This run uses the ASAP7 PDK with modified .lib files. The gates' delay, capacitance and power values were changed, so the results differ from those of the original ASAP7. The other PDK files (.lef, .gds, wire RC) are unchanged.

[src/rtl/p_u2b_pipe.sv]
// p_u2b_pipe: two-stage valid/ready unary/thermometer admission and binary count, with saturating stats
module p_u2b_pipe #(
  parameter int W = 16,
  parameter int P_ADMIT_COMPLIMENT_EN = 1,
  parameter int CNT_W = 16
) (
  input  logic                     clk,
  input  logic                     rst,
  input  logic                     i_vld,
  output logic                     o_rdy,
  input  logic [W-1:0]             i_x,
  output logic                     o_vld,
  input  logic                     i_rdy,
  output logic [$clog2(W+1)-1:0]   o_cnt,
  output logic                     o_is_unary,
  output logic                     o_is_compl,
  input  logic                     i_stat_clr,
  output logic [CNT_W-1:0]         o_acc_cnt,
  output logic [CNT_W-1:0]         o_rej_cnt
);
  localparam int CW = $clog2(W+1);
  localparam bit EN = P_ADMIT_COMPLIMENT_EN != 0;
  logic           s1_vld;
  logic [W-1:0]   s1_x;
  logic [W-1:0]   xn;
  logic [W-1:0]   inc;
  logic [CW-1:0]  pc;
  logic           m;
  logic           adm;
  logic           s2_adv;
  logic           xfer;
  assign s2_adv = ~o_vld | i_rdy;
  assign o_rdy  = ~s1_vld | s2_adv;
  assign xfer   = o_vld & i_rdy;
  always_comb begin
    m   = s1_x[W-1];
    xn  = (EN && m) ? ~s1_x : s1_x;
    inc = xn + 1'b1;
    adm = (inc != '0) && ((inc & (inc - 1'b1)) == '0) && (EN || !m);
    pc  = '0;
    for (int i = 0; i < W; i++) pc = pc + CW'(xn[i]);
  end
  always_ff @(posedge clk) begin
    if (i_vld && o_rdy) s1_x <= i_x;
    if (rst) begin
      s1_vld     <= 1'b0;
      o_vld      <= 1'b0;
      o_cnt      <= '0;
      o_is_unary <= 1'b0;
      o_is_compl <= 1'b0;
      o_acc_cnt  <= '0;
      o_rej_cnt  <= '0;
    end else begin
      if (o_rdy) s1_vld <= i_vld;
      if (s2_adv) o_vld <= s1_vld;
      if (s2_adv && s1_vld) begin
        o_cnt      <= adm ? pc : '0;
        o_is_unary <= adm;
        o_is_compl <= EN && m;
      end
      if (i_stat_clr) begin
        o_acc_cnt <= '0;
        o_rej_cnt <= '0;
      end else if (xfer) begin
        o_acc_cnt <= o_acc_cnt + CNT_W'(o_is_unary && o_acc_cnt != '1);
        o_rej_cnt <= o_rej_cnt + CNT_W'(!o_is_unary && o_rej_cnt != '1);
      end
    end
  end
endmodule

[config.mk]
export PLATFORM = asap7
export DESIGN_NAME = p_u2b_pipe
export DESIGN_NICKNAME = d
export VERILOG_FILES = /design/src/rtl/p_u2b_pipe.sv
export SDC_FILE = /design/constraint.sdc
export NUM_CORES = 1
export LEC_CHECK = 0
export BUFFER_PORTS_ARGS = -buffer_cell BUFx2_ASAP7_75t_R
export CORE_UTILIZATION = 45
export CORNER = WC
export DETAILED_ROUTE_END_ITERATION = 16
export HOLD_SLACK_MARGIN = 15.0
export PLACE_DENSITY = 0.77
export RECOVER_POWER = 100
export SYNTH_ARGS = -nofsm -noshare
export SYNTH_HDL_FRONTEND = slang
export SYNTH_SLANG_ARGS = --single-unit
export TNS_END_PERCENT = 20
export WC_NLDM_LIB_FILES = /design/modified/asap7sc7p5t_AO_RVT_SS_nldm_211120.lib /design/modified/asap7sc7p5t_INVBUF_RVT_SS_nldm_220122.lib /design/modified/asap7sc7p5t_OA_RVT_SS_nldm_211120.lib /design/modified/asap7sc7p5t_SIMPLE_RVT_SS_nldm_211120.lib /design/modified/asap7sc7p5t_SEQ_RVT_SS_nldm_220123.lib
[constraint.sdc]
# times in ps, capacitances in fF
create_clock -name clk -period 1229 [get_ports clk]
set_input_delay 0 -clock clk [delete_from_list [all_inputs] [get_ports clk]]
set_output_delay 0 -clock clk [all_outputs]
set_load 1 [all_outputs]
[asap7_excerpts/config.mk]
# Excerpt of asap7/config.mk
# A value set with ?= is a default, which the design's own settings replace.
export DONT_USE_CELLS          = *x1p*_ASAP7* *xp*_ASAP7*
export DONT_USE_CELLS          += SDF* ICG*
export MIN_ROUTING_LAYER       ?= M2
export MIN_CLK_ROUTING_LAYER   ?= M4
export MAX_ROUTING_LAYER       ?= M7
[asap7_excerpts/tech.lef]
# Excerpt of asap7/lef/asap7_tech_1x_201209.lef
LAYER M2
  TYPE ROUTING ;
  DIRECTION HORIZONTAL ;
  WIDTH 0.018 ;
  PITCH 0.045 0.036 ;
END M2
LAYER M3
  TYPE ROUTING ;
  DIRECTION VERTICAL ;
  PITCH 0.036 ;
  WIDTH 0.018 ;
END M3
LAYER M4
  TYPE ROUTING ;
  DIRECTION HORIZONTAL ;
  PITCH 0.048 ;
  WIDTH 0.024 ;
END M4
LAYER M5
  TYPE ROUTING ;
  DIRECTION VERTICAL ;
  PITCH 0.048 ;
  WIDTH 0.024 ;
END M5
LAYER M6
  TYPE ROUTING ;
  DIRECTION HORIZONTAL ;
  PITCH 0.064 ;
  WIDTH 0.032 ;
END M6
LAYER M7
  TYPE ROUTING ;
  DIRECTION VERTICAL ;
  PITCH 0.064 ;
  WIDTH 0.032 ;
  TYPE ROUTING ;
  DIRECTION VERTICAL ;
END M7
# Excerpt of asap7/lef/asap7sc7p5t_28_R_1x_220121a.lef
SITE asap7sc7p5t
  CLASS CORE ;
  SIZE 0.054 BY 0.270 ;
END asap7sc7p5t
[asap7_excerpts/setRC.tcl]
# Excerpt of asap7/setRC.tcl
# Resistance in kohm and capacitance in fF, per um of wire. Final timing uses extracted values instead.
set_layer_rc -layer M2 -resistance 4.62311E-02 -capacitance 1.84542E-01
set_layer_rc -layer M3 -resistance 3.63251E-02 -capacitance 1.53955E-01
set_layer_rc -layer M4 -resistance 2.03083E-02 -capacitance 1.89434E-01
set_layer_rc -layer M5 -resistance 1.93005E-02 -capacitance 1.71593E-01
set_layer_rc -layer M6 -resistance 1.18619E-02 -capacitance 1.76146E-01
set_layer_rc -layer M7 -resistance 1.25311E-02 -capacitance 1.47030E-01
set_wire_rc -signal -resistance 3.23151E-02 -capacitance 1.73323E-01
set_wire_rc -clock -resistance 5.13971E-02 -capacitance 1.44549E-01
[asap7_excerpts/modified/cells.lib]
/* modified .lib: these are not the original PDK's values */
/* An excerpt, not the whole library; the values are the modified ones that the flow read. It holds,
   for a selection of cell families, the type with the most total area after synthesis of the first
   run. It also covers part of the worst setup path after layout of the first run. Some of that
   path's arcs have their delay table, with only the index points near the path's slews and loads.
   Where several tables fit an arc's edges, the slowest sets its delay; tables that set no delay on
   this path are left out. The other tables are samples, cut to their first index points. All files
   have the units and conditions of the first. Other cells, attributes and tables are omitted. */
/* /design/modified/asap7sc7p5t_AO_RVT_SS_nldm_211120.lib (modified) */
library (asap7sc7p5t_AO_RVT_SS_nldm_211120) {
  delay_model : table_lookup;
  capacitive_load_unit (1,ff);
  leakage_power_unit : "1pW";
  time_unit : "1ps";
  voltage_unit : "1V";
  nom_voltage : 0.63;
  lu_table_template (delay_template_7x7_x1) {
    variable_1 : input_net_transition;
    variable_2 : total_output_net_capacitance;
  }
  cell (AO21x1_ASAP7_75t_R) {
    area : 0.08748;
    leakage_power () {
      value : 989.253;
    }
    pin (Y) {
      direction : output;
      function : "(A1 * A2) + (B)";
      max_capacitance : 46.08;
      timing () {
        related_pin : "A1";
        timing_sense : positive_unate;
        timing_type : combinational;
        cell_rise (delay_template_7x7_x1) {
          index_1 ("5, 10");
          index_2 ("0.72, 1.44");
          values ( \
            "13.737, 16.6602", \
            "14.44, 17.3649" \
          );
        }
      }
    }
    pin (A1) {
      direction : input;
      capacitance : 0.596827;
      rise_capacitance : 0.596827;
      fall_capacitance : 0.58819;
    }
    pin (A2) {
      direction : input;
      capacitance : 0.612772;
      rise_capacitance : 0.612496;
      fall_capacitance : 0.612772;
    }
    pin (B) {
      direction : input;
      capacitance : 0.613804;
      rise_capacitance : 0.609396;
      fall_capacitance : 0.613804;
    }
  }
}
/* /design/modified/asap7sc7p5t_INVBUF_RVT_SS_nldm_220122.lib (modified) */
library (asap7sc7p5t_INVBUF_RVT_SS_nldm_211120) {
  lu_table_template (delay_template_7x7_x1) {
    variable_1 : input_net_transition;
    variable_2 : total_output_net_capacitance;
  }
  power_lut_template (power_template_7x7_x1) {
    variable_1 : input_transition_time;
    variable_2 : total_output_net_capacitance;
  }
  cell (BUFx2_ASAP7_75t_R) {
    area : 0.0729;
    leakage_power () {
      value : 1716.17;
    }
    pin (Y) {
      direction : output;
      function : "A";
      max_capacitance : 92.16;
      timing () {
        related_pin : "A";
        timing_sense : positive_unate;
        timing_type : combinational;
        cell_rise (delay_template_7x7_x1) {
          index_1 ("5, 10, 20");
          index_2 ("1.44, 2.88, 5.76");
          values ( \
            "19.0375, 23.1697, 30.705", \
            "20.5173, 24.668, 32.1257", \
            "23.3197, 27.4329, 34.9751" \
          );
        }
      }
    }
    pin (A) {
      direction : input;
      capacitance : 0.63819;
      rise_capacitance : 0.63819;
      fall_capacitance : 0.638033;
    }
  }
  cell (INVx1_ASAP7_75t_R) {
    area : 0.04374;
    leakage_power () {
      value : 438.438;
    }
    pin (Y) {
      direction : output;
      function : "!A";
      max_capacitance : 46.08;
      timing () {
        related_pin : "A";
        timing_sense : negative_unate;
        timing_type : combinational;
        cell_fall (delay_template_7x7_x1) {
          index_1 ("40, 80, 160");
          index_2 ("1.44, 2.88");
          values ( \
            "14.5908, 19.793", \
            "19.998, 27.2972", \
            "27.1993, 37.2573" \
          );
        }
      }
      internal_power () {
        related_pin : "A";
        rise_power (power_template_7x7_x1) {
          index_1 ("5, 10, 20");
          index_2 ("0.72, 1.44, 2.88");
          values ( \
            "0.114095, 0.115857, 0.117109", \
            "0.110834, 0.113344, 0.11482", \
            "0.107097, 0.108832, 0.110682" \
          );
        }
      }
    }
    pin (A) {
      direction : input;
      capacitance : 0.665581;
      rise_capacitance : 0.665581;
      fall_capacitance : 0.664829;
    }
  }
}
/* /design/modified/asap7sc7p5t_OA_RVT_SS_nldm_211120.lib (modified) */
library (asap7sc7p5t_OA_RVT_SS_nldm_211120) {
  lu_table_template (delay_template_7x7_x1) {
    variable_1 : input_net_transition;
    variable_2 : total_output_net_capacitance;
  }
  cell (OA21x2_ASAP7_75t_R) {
    area : 0.10206;
    pin (Y) {
      direction : output;
      function : "(A1 * B) + (A2 * B)";
      max_capacitance : 92.16;
      timing () {
        related_pin : "A2";
        timing_sense : positive_unate;
        timing_type : combinational;
        cell_rise (delay_template_7x7_x1) {
          index_1 ("5, 10, 20");
          index_2 ("1.44, 2.88, 5.76");
          values ( \
            "16.5675, 19.8012, 25.4599", \
            "17.4372, 20.6879, 26.356", \
            "19.2777, 22.4953, 28.1529" \
          );
        }
      }
    }
    pin (A1) {
      direction : input;
      capacitance : 0.543785;
      rise_capacitance : 0.538831;
      fall_capacitance : 0.543785;
    }
    pin (A2) {
      direction : input;
      capacitance : 0.575499;
      rise_capacitance : 0.575499;
      fall_capacitance : 0.574674;
    }
    pin (B) {
      direction : input;
      capacitance : 0.563504;
      rise_capacitance : 0.563504;
      fall_capacitance : 0.55708;
    }
  }
  cell (OAI21x1_ASAP7_75t_R) {
    area : 0.11664;
    leakage_power () {
      value : 2023.76;
    }
    pin (Y) {
      direction : output;
      function : "(!A1 * !A2) + (!B)";
      max_capacitance : 46.08;
    }
    pin (A1) {
      direction : input;
      capacitance : 1.08993;
      rise_capacitance : 1.08993;
      fall_capacitance : 1.07959;
    }
    pin (A2) {
      direction : input;
      capacitance : 0.926829;
      rise_capacitance : 0.926829;
      fall_capacitance : 0.924849;
    }
    pin (B) {
      direction : input;
      capacitance : 1.23761;
      rise_capacitance : 1.23664;
      fall_capacitance : 1.23761;
    }
  }
}
/* /design/modified/asap7sc7p5t_SIMPLE_RVT_SS_nldm_211120.lib (modified) */
library (asap7sc7p5t_SIMPLE_RVT_SS_nldm_211120) {
  lu_table_template (delay_template_7x7_x1) {
    variable_1 : input_net_transition;
    variable_2 : total_output_net_capacitance;
  }
  power_lut_template (power_template_7x7_x1) {
    variable_1 : input_transition_time;
    variable_2 : total_output_net_capacitance;
  }
  cell (AND2x2_ASAP7_75t_R) {
    area : 0.08748;
    leakage_power () {
      value : 1196.98;
    }
    pin (Y) {
      direction : output;
      function : "(A * B)";
      max_capacitance : 92.16;
    }
    pin (A) {
      direction : input;
      capacitance : 0.456446;
      rise_capacitance : 0.456446;
      fall_capacitance : 0.445897;
    }
    pin (B) {
      direction : input;
      capacitance : 0.500196;
      rise_capacitance : 0.499686;
      fall_capacitance : 0.500196;
    }
  }
  cell (AND5x1_ASAP7_75t_R) {
    area : 0.11664;
    pin (Y) {
      direction : output;
      function : "(A * B * C * D * E)";
      max_capacitance : 368.64;
      timing () {
        related_pin : "B";
        timing_sense : positive_unate;
        timing_type : combinational;
        cell_rise (delay_template_7x7_x1) {
          index_1 ("20, 40");
          index_2 ("5.76, 11.52, 23.04");
          values ( \
            "73.2364, 103.862, 163.745", \
            "77.0023, 107.599, 167.476" \
          );
        }
      }
    }
    pin (A) {
      direction : input;
      capacitance : 0.490644;
      rise_capacitance : 0.488863;
      fall_capacitance : 0.490644;
    }
    pin (B) {
      direction : input;
      capacitance : 0.441748;
      rise_capacitance : 0.441748;
      fall_capacitance : 0.4321;
    }
    pin (C) {
      direction : input;
      capacitance : 0.440397;
      rise_capacitance : 0.440397;
      fall_capacitance : 0.429027;
    }
    pin (D) {
      direction : input;
      capacitance : 0.440103;
      rise_capacitance : 0.440103;
      fall_capacitance : 0.429366;
    }
    pin (E) {
      direction : input;
      capacitance : 0.478884;
      rise_capacitance : 0.478884;
      fall_capacitance : 0.465806;
    }
  }
  cell (FAx1_ASAP7_75t_R) {
    area : 0.20412;
    leakage_power () {
      value : 2040.59;
    }
    pin (CON) {
      direction : output;
      function : "(!A * !B) + (!A * !CI) + (!B * !CI)";
      max_capacitance : 46.08;
    }
    pin (SN) {
      direction : output;
      function : "(A * B * !CI) + (A * !B * CI) + (!A * B * CI) + (!A * !B * !CI)";
      max_capacitance : 46.08;
      timing () {
        related_pin : "CI";
        timing_sense : positive_unate;
        timing_type : combinational;
        when : "(!A * B)";
        cell_fall (delay_template_7x7_x1) {
          index_1 ("5, 10, 20");
          index_2 ("1.44, 2.88");
          values ( \
            "43.9054, 68.3586", \
            "44.6205, 69.1443", \
            "46.183, 70.6754" \
          );
        }
      }
    }
    pin (A) {
      direction : input;
      capacitance : 2.33717;
      rise_capacitance : 2.33717;
      fall_capacitance : 2.33259;
    }
    pin (B) {
      direction : input;
      capacitance : 2.55728;
      rise_capacitance : 2.55586;
      fall_capacitance : 2.55728;
    }
    pin (CI) {
      direction : input;
      capacitance : 1.94058;
      rise_capacitance : 1.93418;
      fall_capacitance : 1.94058;
    }
  }
  cell (NAND2x1_ASAP7_75t_R) {
    area : 0.08748;
    leakage_power () {
      value : 673.134;
    }
    pin (Y) {
      direction : output;
      function : "(!A) + (!B)";
      max_capacitance : 46.08;
    }
    pin (A) {
      direction : input;
      capacitance : 0.971144;
      rise_capacitance : 0.971144;
      fall_capacitance : 0.937041;
    }
    pin (B) {
      direction : input;
      capacitance : 0.970666;
      rise_capacitance : 0.97057;
      fall_capacitance : 0.970666;
    }
  }
  cell (NAND3x1_ASAP7_75t_R) {
    area : 0.16038;
    pin (Y) {
      direction : output;
      function : "(!A) + (!B) + (!C)";
      max_capacitance : 46.08;
      timing () {
        related_pin : "C";
        timing_sense : negative_unate;
        timing_type : combinational;
        cell_rise (delay_template_7x7_x1) {
          index_1 ("10, 20");
          index_2 ("0.72, 1.44");
          values ( \
            "21.4355, 26.1199", \
            "24.6832, 29.4737" \
          );
        }
      }
    }
    pin (A) {
      direction : input;
      capacitance : 1.26557;
      rise_capacitance : 1.26441;
      fall_capacitance : 1.26557;
    }
    pin (B) {
      direction : input;
      capacitance : 1.22967;
      rise_capacitance : 1.22967;
      fall_capacitance : 1.18362;
    }
    pin (C) {
      direction : input;
      capacitance : 1.17524;
      rise_capacitance : 1.17524;
      fall_capacitance : 1.12018;
    }
  }
  cell (NOR2x1_ASAP7_75t_R) {
    area : 0.08748;
    leakage_power () {
      value : 1230.8;
    }
    pin (Y) {
      direction : output;
      function : "(!A * !B)";
      max_capacitance : 46.08;
      timing () {
        related_pin : "A";
        timing_sense : negative_unate;
        timing_type : combinational;
        cell_rise (delay_template_7x7_x1) {
          index_1 ("5, 10");
          index_2 ("0.72, 1.44");
          values ( \
            "10.0402, 13.3883", \
            "11.2153, 14.5882" \
          );
        }
      }
    }
    pin (A) {
      direction : input;
      capacitance : 1.05303;
      rise_capacitance : 1.02266;
      fall_capacitance : 1.05303;
    }
    pin (B) {
      direction : input;
      capacitance : 1.07033;
      rise_capacitance : 1.07033;
      fall_capacitance : 1.0684;
    }
  }
  cell (OR3x1_ASAP7_75t_R) {
    area : 0.08748;
    leakage_power () {
      value : 1177.71;
    }
    pin (Y) {
      direction : output;
      function : "(A) + (B) + (C)";
      max_capacitance : 46.08;
      timing () {
        related_pin : "C";
        timing_sense : positive_unate;
        timing_type : combinational;
        cell_fall (delay_template_7x7_x1) {
          index_1 ("20, 40");
          index_2 ("0.72, 1.44");
          values ( \
            "36.5689, 40.9305", \
            "39.4696, 43.826" \
          );
        }
      }
    }
    pin (A) {
      direction : input;
      capacitance : 0.801801;
      rise_capacitance : 0.801801;
      fall_capacitance : 0.800721;
    }
    pin (B) {
      direction : input;
      capacitance : 0.745918;
      rise_capacitance : 0.736291;
      fall_capacitance : 0.745918;
    }
    pin (C) {
      direction : input;
      capacitance : 0.746679;
      rise_capacitance : 0.733635;
      fall_capacitance : 0.746679;
    }
  }
  cell (TIELOx1_ASAP7_75t_R) {
    area : 0.04374;
    leakage_power () {
      value : 1.87695;
    }
    pin (L) {
      direction : output;
      function : "0";
    }
  }
  cell (XNOR2x2_ASAP7_75t_R) {
    area : 0.16038;
    leakage_power () {
      value : 1607.18;
    }
    pin (Y) {
      direction : output;
      function : "(A * B) + (!A * !B)";
      max_capacitance : 92.16;
      timing () {
        related_pin : "A";
        timing_sense : negative_unate;
        timing_type : combinational;
        when : "!B";
        cell_fall (delay_template_7x7_x1) {
          index_1 ("160, 320");
          index_2 ("1.44, 2.88");
          values ( \
            "48.6395, 51.8535", \
            "59.6779, 62.8935" \
          );
        }
      }
      internal_power () {
        related_pin : "B";
        when : "!A";
        rise_power (power_template_7x7_x1) {
          index_1 ("5, 10");
          index_2 ("1.44, 2.88");
          values ( \
            "0.390928, 0.396506", \
            "0.387351, 0.392811" \
          );
        }
      }
    }
    pin (A) {
      direction : input;
      capacitance : 1.06459;
      rise_capacitance : 1.06362;
      fall_capacitance : 1.06459;
    }
    pin (B) {
      direction : input;
      capacitance : 1.01337;
      rise_capacitance : 1.01337;
      fall_capacitance : 0.912905;
    }
  }
}
/* /design/modified/asap7sc7p5t_SEQ_RVT_SS_nldm_220123.lib (modified) */
library (asap7sc7p5t_SEQ_RVT_SS_nldm_220123) {
  lu_table_template (delay_template_7x7) {
    variable_1 : input_net_transition;
    variable_2 : total_output_net_capacitance;
  }
  power_lut_template (passive_power_template_7x1) {
    variable_1 : input_transition_time;
  }
  cell (DFFHQNx1_ASAP7_75t_R) {
    area : 0.2916;
    leakage_power () {
      value : 2801.93;
    }
    pin (QN) {
      direction : output;
      function : "IQN";
      max_capacitance : 46.08;
      timing () {
        related_pin : "CLK";
        timing_sense : non_unate;
        timing_type : rising_edge;
        cell_rise (delay_template_7x7) {
          index_1 ("40, 80");
          index_2 ("5.76, 11.52, 23.04");
          values ( \
            "121.211, 158.83, 232.048", \
            "131.472, 169.082, 242.285" \
          );
        }
      }
    }
    pin (CLK) {
      direction : input;
      capacitance : 0.522566;
      rise_capacitance : 0.522483;
      fall_capacitance : 0.522566;
      internal_power () {
        when : "(!D * !QN)";
        fall_power (passive_power_template_7x1) {
          index_1 ("5, 10");
          values ( \
            "0.496432, 0.494119" \
          );
        }
      }
    }
    pin (D) {
      direction : input;
      capacitance : 0.613929;
      rise_capacitance : 0.613929;
      fall_capacitance : 0.606829;
    }
    ff (IQN,IQNN) {
      clocked_on : "CLK";
      next_state : "!D";
    }
  }
}
# results with the modified .lib
# [Word level (Yosys, flattened, before mapping)]
# Index checks and enable logic that the tools add are counted.
# Widths: inputs -> output; s select.
[op_classes] bitwise=7 n_eq_ne=2 n_addsub=19 reduce_logical=9 muxes=2
[ops] operator="$add 5x1->5" n=11
[ops] operator="$add 16x1->16" n=2
[ops] operator="$ne 16x16->1 const B" n=2
[ops] operator="$add 16x1->16 const B" n=1
[ops] operator="$and 16x16->16" n=1
[ops] operator="$logic_not 16->1" n=1
[ops] operator="$mux 16" n=1
[ops] operator="$not 16->16" n=1
[ops] operator="$reduce_bool 16->1" n=1
[ops] operator="$sub 16x1->16 const B" n=1
[ops] operator="$add 4x1->5" n=1
[ops] operator="$logic_and 1x1->1" n=5
[ops] operator="$mux 5" n=1
[ops] operator="$add 3x1->4" n=1
[ops] operator="$add 2x1->3" n=1
[ops] operator="$add 1x1->2" n=1
[ops] operator="$not 1->1" n=2
[ops] operator="$or 1x1->1" n=2
[ops] operator="$reduce_or 2->1" n=1
[ops] operator="$and 1x1->1" n=1
[ops] operator="$logic_not 1->1" n=1
[word_totals] output_inout_bits=41 input_bits=21 reg_bits=57 wordCells=47

# [Depth between registers and ports, before layout]
# Gate-level depths: netlist of the first run.
[depth] ltp_word=18 ltp_mapped=14 depth_no_buf=12

# [Worst setup path after synthesis of the first run]
# OpenSTA, ideal clock, no wires.
[synth_timing] path_kind="register to register" start="reg s1_x[15]" end="reg o_cnt[3]" arrival_time_ps=572.2 setup_time_ps=26.5 n_path_buf=2 t_required_ps=1202.5 path_slack_ps=630.3 period_less_slack_ps=598.7 stages_incl_launch_ff=15 cell_sequence="DFFHQNx1 BUFx2 BUFx2 XNOR2x2 XNOR2x2 FAx1 XOR2x2 FAx1 FAx1 INVx1 AND2x2 OR3x1 NAND3x1 AND5x1 OA21x2"
[synth_via] elab_chain_cells=17 word_cells_on_any_way=24 classes_between="add/sub (17); mux (2); bitwise (2); reduce/logical (3)"
[synth_rtl] item="start, declared" line="24" rtl="logic [W-1:0] s1_x;"
[synth_rtl] item="start signal, assigned" line="44" rtl="if (i_vld && o_rdy) s1_x <= i_x;"
[synth_rtl] item="$mux 16 *" line="37" rtl="xn = (EN && m) ? ~s1_x : s1_x;"
[synth_rtl] item="$add 1x1->2" line="41" rtl="for (int i = 0; i < W; i++) pc = pc + CW'(xn[i]);"
[synth_rtl] item="$add 2x1->3" line="41"
[synth_rtl] item="$add 3x1->4" line="41"
[synth_rtl] item="$add 4x1->5" line="41"
[synth_rtl] item="$add 5x1->5 (11 in a row)" line="41"
[synth_rtl] item="$mux 5 *" line="57" rtl="o_cnt <= adm ? pc : '0;"
[synth_rtl] item="end signal, assigned" line="57"
[synth_rtl] item="end, declared" line="14" rtl="output logic [$clog2(W+1)-1:0] o_cnt,"
# Mark *: on every way between the ends. The rest lies on a longest branch, timed or not.
# A chain may end at the register's enable or synchronous reset.

# [Final worst setup path of the first run]
# Same ends and word-level chain as after synthesis.

# [The excerpt's cells in the synthesized netlist of the first run]
[synth_cells_by_type] cell_type="DFFHQNx1" n=56 area_um2=16.330
[synth_cells_by_type] cell_type="XNOR2x2" n=21 area_um2=3.368
[synth_cells_by_type] cell_type="INVx1" n=61 area_um2=2.668
[synth_cells_by_type] cell_type="AND2x2" n=25 area_um2=2.187
[synth_cells_by_type] cell_type="NOR2x1" n=24 area_um2=2.100
[synth_cells_by_type] cell_type="AO21x1" n=21 area_um2=1.837
[synth_cells_by_type] cell_type="OAI21x1" n=13 area_um2=1.516
[synth_cells_by_type] cell_type="OR3x1" n=16 area_um2=1.400
[synth_cells_by_type] cell_type="FAx1" n=6 area_um2=1.225
[synth_cells_by_type] cell_type="BUFx2" n=13 area_um2=0.948
[synth_cells_by_type] cell_type="NAND2x1" n=9 area_um2=0.787
[synth_cells_by_type] cell_type="OA21x2" n=7 area_um2=0.714
[synth_cells_by_type] cell_type="NAND3x1" n=3 area_um2=0.481
[synth_cells_by_type] cell_type="AND5x1" n=1 area_um2=0.117
[synth_cells_by_type] cell_type="TIELOx1" n=1 area_um2=0.044
[synth_cells_by_type] cell_type="other types (26)" n=88 area_um2=10.687
[synth_cells_by_type] cell_type="all cells" n=365 area_um2=46.408

# [Slew, load and delay along the final worst setup path of the first run]
# With extracted wires. A load is pins plus wire; the timer also models wire resistance, so a delay can differ from the table's value at that load.
[layout_launch] path_kind="register to register" launch_clock_arrival_ps=75.5
[layout_arcs] cell_type="DFFHQNx1" pins="CLK->QN" edge_in_out="rise->rise" input_wire_delay_ps=0.0 in_slew_ps=68.8 load_cap_fF=16.33 cell_delay_ps=195.7 out_arrival_ps=271.3
[layout_arcs] cell_type="XNOR2x2" pins="A->Y" edge_in_out="rise->fall" input_wire_delay_ps=1.4 in_slew_ps=251.2 load_cap_fF=1.13 cell_delay_ps=54.2 out_arrival_ps=326.9
[layout_arcs] cell_type="XNOR2x2" pins="B->Y" edge_in_out="fall->fall" input_wire_delay_ps=0.1 in_slew_ps=12.6 load_cap_fF=2.59 cell_delay_ps=26.7 out_arrival_ps=353.7
[layout_arcs] cell_type="FAx1" pins="B->CON" edge_in_out="fall->rise" input_wire_delay_ps=0.1 in_slew_ps=14.5 load_cap_fF=3.94 cell_delay_ps=42.2 out_arrival_ps=396.1
[layout_arcs] cell_type="XOR2x2" pins="A->Y" edge_in_out="rise->fall" input_wire_delay_ps=0.2 in_slew_ps=79.3 load_cap_fF=1.99 cell_delay_ps=33.5 out_arrival_ps=429.8
[layout_arcs] cell_type="FAx1" pins="CI->SN" edge_in_out="fall->fall" input_wire_delay_ps=0.1 in_slew_ps=12.9 load_cap_fF=2.71 cell_delay_ps=66.1 out_arrival_ps=495.9
[layout_arcs] cell_type="FAx1" pins="B->SN" edge_in_out="fall->rise" input_wire_delay_ps=0.2 in_slew_ps=74.3 load_cap_fF=1.91 cell_delay_ps=59.0 out_arrival_ps=555.1
[layout_arcs] cell_type="INVx1" pins="A->Y" edge_in_out="rise->fall" input_wire_delay_ps=0.1 in_slew_ps=61.3 load_cap_fF=1.46 cell_delay_ps=17.5 out_arrival_ps=572.8
[layout_arcs] cell_type="AND2x2" pins="B->Y" edge_in_out="fall->fall" input_wire_delay_ps=0.1 in_slew_ps=18.5 load_cap_fF=3.37 cell_delay_ps=31.7 out_arrival_ps=604.5
[layout_arcs] cell_type="OR3x1" pins="C->Y" edge_in_out="fall->fall" input_wire_delay_ps=0.3 in_slew_ps=20.7 load_cap_fF=1.28 cell_delay_ps=40.0 out_arrival_ps=644.8
[layout_arcs] cell_type="NAND3x1" pins="C->Y" edge_in_out="fall->rise" input_wire_delay_ps=0.1 in_slew_ps=19.4 load_cap_fF=0.53 cell_delay_ps=23.2 out_arrival_ps=668.2
[layout_arcs] cell_type="AND5x1" pins="B->Y" edge_in_out="rise->rise" input_wire_delay_ps=0.0 in_slew_ps=25.9 load_cap_fF=0.67 cell_delay_ps=47.3 out_arrival_ps=715.5
[layout_arcs] cell_type="OA21x2" pins="A2->Y" edge_in_out="rise->rise" input_wire_delay_ps=0.1 in_slew_ps=19.7 load_cap_fF=0.68 cell_delay_ps=17.5 out_arrival_ps=733.1
[layout_path_end] arrival_time_ps=733.1 t_required_ps=1288.3 path_slack_ps=555.2

# results with the modified .lib
==> flow_summary.toml, run 1 <==
[run_status]
outcome = "finished, final reports clean"

[power_and_ir_drop]
leakage_uw = 0.605
cell_internal_pwr_uw = 91.0
irDropWorstVdd_mv = 0.991
combPwrFrac_pct = 50.5
power_frac_seq_pct = 35.3
p_switching_uw = 54.9
clock_power_share_pct = 14.1
power_density_nw_per_um2 = 2450
post-layout-total-power_uw = 147
sw_frac_of_total_pct = 37.5

[detailed_routing]
wl_per_cell_um = 1.52
via_per_inst = 6.07
wirelength_um = 899
m4_length_um = 72
route.antenna.remaining_nets = 0
drcViolationCount = 0
wirelength_m2_um = 334
initialDrtViolationCount = 94
wl_m3_um = 467
drt-pass1-iter-count = 4
vias = 3600

[clocking]
total_of_cells_resized_after_clock_tree_synthesis = 0
tritoncts.num_buffers = 5
clk_path_buf_depth = 2
clkLatencyLatePin_ps = 77
cts.htree.levels = 2
cts_sinks = 56
ctsRootBufferMaster = "BUFx2"
cts-hold-fix-buffers = 100
cts.clk_slew.worst_paths_ps = 73
post-cts-setup-buffer-count = 0
tritoncts = "done"

[yosys]
syn_nets = 392
number_of_distinct_library_cell_variants_in_the_gate_level_netlist_after_synthesis = 41
seq_area_frac_synth_pct = 35.2
async_flop_share_pct = 0
synth_top_cell_area_share_pct = 35.2
postSynthCellCount = 365
post-synth-top-area-cell = "DFFHQNx1"
syn-mean-instance-area_um2 = 0.127
synthTopCellsByCount = "INVx1 (61), DFFHQNx1 (56), AND2x2 (25)"
ys_seq_elements = 56
ys.flop_type = "DFFHQNx1"
yosys_warnings = 1
syn_area_um2 = 46.4
ys_top_cells_by_area = "DFFHQNx1 (35%), XNOR2x2 (7.3%), INVx1 (5.7%)"
yosysMostFrequentCell = "INVx1"

[timing]
final.min_clock_period_ps = 674
report.final.slew_viol_count = 0
finalCritPeriodShare_pct = 54.8
worst_tran_pin_value_ps = 251
rsz0062_at_grt = "no"
hold_viol_final = 0
fmax_mhz = 1480
fin_setup_tns_ps = 0
fin_worst_skew_ps = 11.4
max-slew-margin-rel_pct = 21.5
setup_viol = 0

[grt]
grt_pass1_wl_um = 1510
grt_usage_pct = 7.60
first_global_vias = 3448
grt_max_degree = 33
grt_overflow = 0

[layout]
antennaDiodeCount = 0
fin_nets = 545
drive_gt1_share_pct = 49.1
area_delta_synth_final_pct = 28.8
fill_cells = 500

[die]
top_level_ports = 62
core_area_um2 = 101
die_width_um = 12.2
die_height_um = 12.2
initial_utilization_pct = 46.0
die_area_um2 = 148
std_cell_rows = 37

[placed_design]
gp_congestion = 0.528
io_buffers = 60
place.detailed.hpwl_um = 611

[setup_path]
path_max_fanout = 17
critical_path.startpoint_type = "flip-flop"
endpoint_kind = "flip-flop"
critical_path_class = "flip-flop to flip-flop"
arrival_ps = 733
worstPathRequired_ps = 1288

[job]
drv.max_cap_violation_count = 0

[hold_path]
worstHoldPathType = "input pin to flip-flop"
-- path summary, 6_finish.rpt --
kind,startpoint,endpoint,slack [ps],depth (start not counted)
setup / recovery,s1_x[15]$_DFFE_PP_,o_cnt[3]$_SDFFE_PP0P_,555,12
hold / removal,i_stat_clr,o_acc_cnt[11]$_SDFFE_PP0P_,21,8
setup reg to reg,s1_x[15]$_DFFE_PP_,o_cnt[3]$_SDFFE_PP0P_,555,12
hold reg to reg,o_rej_cnt[15]$_SDFFE_PP0P_,o_rej_cnt[15]$_SDFFE_PP0P_,87,2
-- area by class of cell --
type	count	area (µm²)	area share [%]
inverter	61	2.67	4.46
timing repair buffer	160	11.7	19.5
tie	1	0.0437	0.0732
sequential	56	16.3	27.3
clock buffer	6	0.437	0.732
multi-input combinational	233	26.3	44.0
tap	74	2.16	3.61
clock inverter	2	0.190	0.317
-- logic make-up after synthesis --
kind of cell / count (synthesis) / synth area share [%]
adders and majority gates: 8 / 3.20
other: 1 / 0.0943
buffers and inverters: 75 / 8.11
DFF: 56 / 35.2
and+or+nand+nor: 128 / 26.2
xor gates and xnor gates: 31 / 10.8
AOI/OAI and AO/OA: 66 / 16.4
-- per-stage QoR --
stage	instance area [µm²]	std cells	utilization [%]	hold WS (ps)	worst slack, ps
floorplan	46.4	365	-	-11.5	630
global placement	51.8	485	51.4	16.6	577
detailed placement	51.8	485	51.4	17.0	565
CTS	59.8	593	59.2	18.2	552
global route	59.8	593	59.2	20.5	526
finish	59.8	593	59.2	21.3	555
-- cell usage in the layout (no fill, tap or decap), types with 2 or more instances in the layout --
master,n
OR5x1,7
FAx1,6
XOR2x2,8
NAND2x1,9
OA21x2,7
AND2x2,25
NAND3x1,3
NOR2x1,24
BUFx2,166
OAI21x1,13
AO221x1,2
XNOR2x2,21
AO22x1,2
AOI22x1,2
AOI21x1,2
OR4x1,9
AO21x1,21
NOR3x1,3
OR4x2,2
INVx1,61
DFFHQNx1,56
OR3x1,16
AND3x1,18
MAJx2,2
AO32x1,2
OA211x2,8
XNOR2x1,2
OR2x2,8
-- routing by layer --
metal  track usage (%)  vias to the layer above  share of wire, %
M1                   -                     1494                 -
M2                15.8                     1898                37
M3                16.6                      175                52
M4                2.34                       33               8.0
M5                2.14                        0               2.8
M6                   0                        0                 0
M7                   0                        -                 0
-- state kept, by name, indices dropped and copies added, names as in the netlist --
| register | cells |
|---|---|
| o_acc_cnt | 16 |
| o_rej_cnt | 16 |
| s1_x | 16 |
| o_cnt | 4 |
| o_is_compl | 1 |
| o_is_unary | 1 |
| o_vld | 1 |
| s1_vld | 1 |
-- power groups by stage --
stage | sequential [µW] | clock (µW) | combinational, µW
after floorplan | 52.0 | 0 | 65.5
after global placement | 53.6 | 0 | 67.3
after detailed placement | 53.6 | 0 | 68.8
after CTS | 51.7 | 20.9 | 73.8
after global routing | 52.0 | 22.0 | 76.9
final | 51.7 | 20.7 | 74.1
-- critical path: stages, from the launching register on --
cell and delay (ps):
DFFHQNx1 196, XNOR2x2 54, XNOR2x2 27, FAx1 42, XOR2x2 34, FAx1 66, FAx1 59, INVx1 18
AND2x2 32, OR3x1 40, NAND3x1 23, AND5x1 47, OA21x2 18
No activity file was read; power rests on OpenSTA's default activity.
==> run 2: changes to the inputs <==
==> constraint.sdc (replaced) <==
# times in ps, capacitances in fF
create_clock -name clk -period 660 [get_ports clk]
set_input_delay 0 -clock clk [delete_from_list [all_inputs] [get_ports clk]]
set_output_delay 0 -clock clk [all_outputs]
set_load 1 [all_outputs]
# results with the modified .lib
==> run 2 against run 1 <==
Routed wire length is 1.9% higher; critical path depth did not move; flip-flop and latch count unchanged; global-route usage up 0.19 points; die area unchanged; combinational power grew 88%; cell area increased by 0.54%.
==> flow_summary.toml, run 2 (synthesis gave the netlist of run 1 again) <==
[layout]
layout_common_cells = "BUFx2 (170), INVx1 (61), DFFHQNx1 (56), AND2x2 (25), NOR2x1 (24)"
antennaDiodeCount = 0
drive_gt1_share_pct = 49.6
fill_cells = 485
fin_nets = 550
area_delta_synth_final_pct = 29.5
mostFrequentLayoutCell = "BUFx2"
number_of_standard_cells_in_the_final_layout_excluding_fillers = 598
layout_top_registers = "o_acc_cnt: 16 flops, o_rej_cnt: 16 flops, s1_x: 16 flops"

[run_status]
outcome = "finished, final reports clean"

[clocking]
cts_sinks = 56
clk_path_buf_depth = 2
clkLatencyLatePin_ps = 76
tritoncts.num_buffers = 5
tritoncts = "done"
total_of_cells_resized_after_clock_tree_synthesis = 0
ctsRootBufferMaster = "BUFx2"
cts.clk_slew.worst_paths_ps = 70
cts.htree.levels = 2

[detailed_routing]
drcViolationCount = 0
wl_m3_um = 465
wirelength_m2_um = 351
drt-pass1-iter-count = 3
wirelength_um = 916
vias = 3552
m4_length_um = 72
wl_per_cell_um = 1.53
route.antenna.remaining_nets = 0
via_per_inst = 5.94
initialDrtViolationCount = 85

[die]
core_area_um2 = 101
die_area_um2 = 148
std_cell_rows = 37
top_level_ports = 62
die_height_um = 12.2
die_width_um = 12.2
initial_utilization_pct = 46.0

[hold_path]
hold_start = "i_stat_clr"
worstHoldPathType = "input pin to flip-flop"

[setup_path]
endpoint_kind = "flip-flop"
arrival_ps = 679
critical_path.startpoint_type = "flip-flop"
path_max_fanout = 10
critical_path_class = "flip-flop to flip-flop"
crit_start = "s1_x[15]$_DFFE_PP_"
timing.critical_path.cells = "BUFx2, INVx1, NOR3x1, AO21x1, FAx1, FAx1, INVx1, AND2x2, OR3x1, NAND3x1, AND5x1, OA21x2"
slowest_stage = "DFFHQNx1"
r2r_start = "s1_x[15]$_DFFE_PP_"
critical_path.top_delay_family = "simple AND/OR/NAND/NOR gates"
cp_slowest_stage_delay_ps = 143
cp.buffers_inverters = 3
worstPathRequired_ps = 719

[grt]
first_global_vias = 3566
grt_usage_pct = 7.79
grt_max_degree = 33
grt_pass1_wl_um = 1550
grt_overflow = 0

[placed_design]
dp.cells = 490
place.detailed.hpwl_um = 616
gp_congestion = 0.534
io_buffers = 60

[timing]
final.min_clock_period_ps = 619
fin_worst_skew_ps = 9.96
report.final.slew_viol_count = 0
max-slew-margin-rel_pct = 27.8
setup_viol = 0
fin_setup_tns_ps = 0
hold_viol_final = 0
finalCritPeriodShare_pct = 93.9
rsz0062_at_grt = "no"
worst_tran_pin_value_ps = 231
fmax_mhz = 1610

[power_and_ir_drop]
power_density_nw_per_um2 = 4510
leakage_uw = 0.608
irDropWorstVdd_mv = 2.62

[job]
drv.max_cap_violation_count = 0
[run 2: changes by cell type in the layout (fill, tap and decap cells not counted), sizes merged]
cell and delta:
INV +1, BUF +4
[run 2: area by class of cell]
class	count	area (µm²)	area share, %
Clock buffer	5	0.365	0.607
Sequential cell	56	16.3	27.2
Tie cell	1	0.0437	0.0728
Multi-Input combinational cell	233	26.3	43.7
Tap cell	74	2.16	3.59
Inverter	61	2.67	4.44
Clock inverter	3	0.219	0.364
Timing Repair Buffer	165	12.0	20.0
[run 2: worst min-delay path: stages]
cell     delay, ps
BUFx2           15
BUFx2           17
BUFx2           18
BUFx2           20
OR3x1           17
BUFx2           19
AOI21x1          5
BUFx2           20
[run 2: power breakdown]
part,switching [µW],internal (µW)
logic,67.6,71.1
clock network,28.8,8.24
registers,5.02,89.6
total,101,169
[run 2: final timing paths]
check                                     to  slack [ps]  cells after the start
setup / recovery       o_cnt[3]$_SDFFE_PP0P_          41                     12
hold reg to reg   o_rej_cnt[15]$_SDFFE_PP0P_          87                      2
setup reg to reg       o_cnt[3]$_SDFFE_PP0P_          41                     12
hold / removal    o_acc_cnt[11]$_SDFFE_PP0P_          25                      8
[run 2: through the flow]
step                power, µW  cell area (µm²)  hold slack (ps)  utilization [%]  setup WS, ps
CTS                       271             60.1             20.4             59.6          37.0
global route              280             60.1             22.4             59.6          10.3
finish                    271             60.1             24.7             59.6          40.6
global placement          226             52.2             16.6             51.8          58.2
detailed placement        228             52.2             17.2             51.8          48.4
floorplan                 218             46.4            -11.5                -          61.3
[run 2: repair_timing]
action / CTS / global route
hold buffers: 100 / 0
setup buffers: 0 / 0
endpoints found under the hold margin: 42 / 0
[run 2: per-layer routing]
metal  global-route usage (%)  vias to the layer above  share of wire (%)
M1                          -                     1507                  -
M2                       16.2                     1857                 38
M3                       16.9                      149                 51
M4                       2.82                       39                7.9
M5                       1.86                        0                2.8
M6                          0                        0                  0
M7                          0                        -                  0
==> run 3: changes to the inputs <==
--- a/config.mk
+++ b/config.mk
@@ -5,12 +5,13 @@
 export SDC_FILE = /design/constraint.sdc
 export NUM_CORES = 1
 export LEC_CHECK = 0
-export BUFFER_PORTS_ARGS = -buffer_cell BUFx2_ASAP7_75t_R
+export CORE_ASPECT_RATIO = 0.7
 export CORE_UTILIZATION = 45
 export CORNER = WC
 export DETAILED_ROUTE_END_ITERATION = 16
+export DONT_BUFFER_PORTS = 1
 export HOLD_SLACK_MARGIN = 15.0
-export PLACE_DENSITY = 0.77
+export PLACE_DENSITY = 0.71
 export RECOVER_POWER = 100
 export SYNTH_ARGS = -nofsm -noshare
 export SYNTH_HDL_FRONTEND = slang
==> constraint.sdc (replaced) <==
# times in ps, capacitances in fF
create_clock -name clk -period 580 [get_ports clk]
set_input_delay 0 -clock clk [delete_from_list [all_inputs] [get_ports clk]]
set_output_delay 0 -clock clk [all_outputs]
set_load 1 [all_outputs]
# results with the modified .lib
==> run 3 against run 2 <==
Die area grew 0.43%; power rose by 20%; hold slack lost 8.3 ps; clock skew down 3.8 ps; cell count down 11%; sequential share of layout area up 1.8 points; count of clock-buffer cells in the layout increased by 1; flip-flop and latch count is the same; routed wire length rose by 1.2%; first-iteration DRC count increased by 2.4%; register-to-register slack lost 14 ps; largest cell class unchanged; largest power group unchanged.
==> flow_summary.toml, run 3 (synthesis gave the netlist of run 1 again) <==
[detailed_routing]
via_per_inst = 6.57
vias = 3516
wirelength_um = 927
initialDrtViolationCount = 87
drt-pass1-iter-count = 3
drcViolationCount = 0
wl_per_cell_um = 1.73
route.antenna.remaining_nets = 0

[layout]
fill_cells = 499
fin_nets = 499
seqCellArea_um2 = 16.3
multi_input_combinational_cell_area_um2 = 26.3
layout_top_registers = "o_acc_cnt: 16 flops, o_rej_cnt: 16 flops, s1_x: 16 flops"
layout_common_cells = "BUFx2 (113), INVx1 (61), DFFHQNx1 (56), AND2x2 (25), NOR2x1 (24)"
mostFrequentLayoutCell = "BUFx2"
area_delta_synth_final_pct = 21.4
final_core_utilization_pct = 55.6
antennaDiodeCount = 0
drive_gt1_share_pct = 44.2

[hold_path]
hold_start = "i_vld"
worstHoldPathType = "input pin to flip-flop"
worst_hold_path.num_cells = 7

[die]
die_width_um = 14.1
core_area_um2 = 101
die_height_um = 10.5
top_level_ports = 62
die_area_um2 = 148
initial_utilization_pct = 45.8
std_cell_rows = 31

[setup_path]
critical_path.startpoint_type = "flip-flop"
worstPathRequired_ps = 634
crit_start = "s1_x[15]$_DFFE_PP_"
arrival_ps = 607
path_max_fanout = 15
r2r_start = "s1_x[15]$_DFFE_PP_"
endpoint_kind = "flip-flop"
critical_path_class = "flip-flop to flip-flop"
worst-r2r-cell-count = 12

[clocking]
clk_path_buf_depth = 2
tritoncts = "done"
tritoncts.num_buffers = 5
clkLatencyLatePin_ps = 70
ctsRootBufferMaster = "BUFx4"
post-cts-setup-buffer-count = 0
cts.clk_slew.worst_paths_ps = 41
cts-hold-fix-buffers = 101
cts_sinks = 56
cts.htree.levels = 2
total_of_cells_resized_after_clock_tree_synthesis = 0

[power_and_ir_drop]
leakage_uw = 0.529
power_density_nw_per_um2 = 5780
irDropWorstVdd_mv = 2.23

[timing]
worst_tran_pin_value_ps = 234
setup_viol = 0
finalCritPeriodShare_pct = 95.4
hold_viol_final = 0
max-slew-margin-rel_pct = 26.7
fin_worst_skew_ps = 6.15
final.min_clock_period_ps = 553
fmax_mhz = 1810
setup_ws_ps = 26.8
fin_setup_tns_ps = 0
report.final.slew_viol_count = 0
rsz0062_at_grt = "no"

[grt]
grt_max_degree = 33
grt_usage_pct = 7.87
first_global_vias = 3374
grt_pass1_wl_um = 1530
grt_overflow = 0

[placed_design]
io_buffers = 0
dp_slack_ps = 30.1
gp_congestion = 0.580
place.detailed.hpwl_um = 629

[run_status]
outcome = "finished, final reports clean"

[job]
drv.max_cap_violation_count = 0
[run 3: critical path, stage by stage (launching register included)]
cell and delay (ps):
DFFHQNx1 103, BUFx5 51, XOR2x2 39, FAx1 20, XOR2x2 34, FAx1 59, FAx1 56, INVx1 16
AND2x2 31, OR3x1 40, NAND3x1 23, AND5x1 47, OA21x2 17
[run 3: layer usage]
metal	global-route usage, %	wire length (µm)	vias up
M1	-	-	1403
M2	17.7	366	1862
M5	2.19	35	2
M7	0	0	-
M3	16.1	441	200
M4	2.23	82	49
M6	0	1	0
[run 3: final cells by class]
class                   instances  share of cell area [%]
tie cells                       1                  0.0776
well taps                      62                    3.21
clock buffers                   6                    1.22
repair buffers                114                    14.8
flip-flops and latches         56                    29.0
inverters                      61                    4.74
clock inverters                 2                   0.311
multi-input cells             233                    46.6
[run 3: path summary, 6_finish.rpt]
path	slack [ps]	endpoint
max	27	o_cnt[3]$_SDFFE_PP0P_
min	16	s1_vld$_SDFFE_PP0P_
max reg2reg	27	o_cnt[3]$_SDFFE_PP0P_
min reg2reg	90	o_rej_cnt[15]$_SDFFE_PP0P_
[run 3: through the flow]
stage	cells	hold WS (ps)	total power [µW]	area, µm²
CTS	535	13.4	325	56.3
global placement	426	-10.2	262	48.1
floorplan	365	-11.5	249	46.5
global route	535	16.6	336	56.3
detailed placement	426	-10.2	263	48.1
finish	535	16.4	326	56.3
[run 3: power by group]
part           internal (µW)  total (µW)  switching [µW]
sequential               102         106            4.42
clock                   18.9        52.6            33.7
combinational           84.7         167            81.7
total                    206         326             120
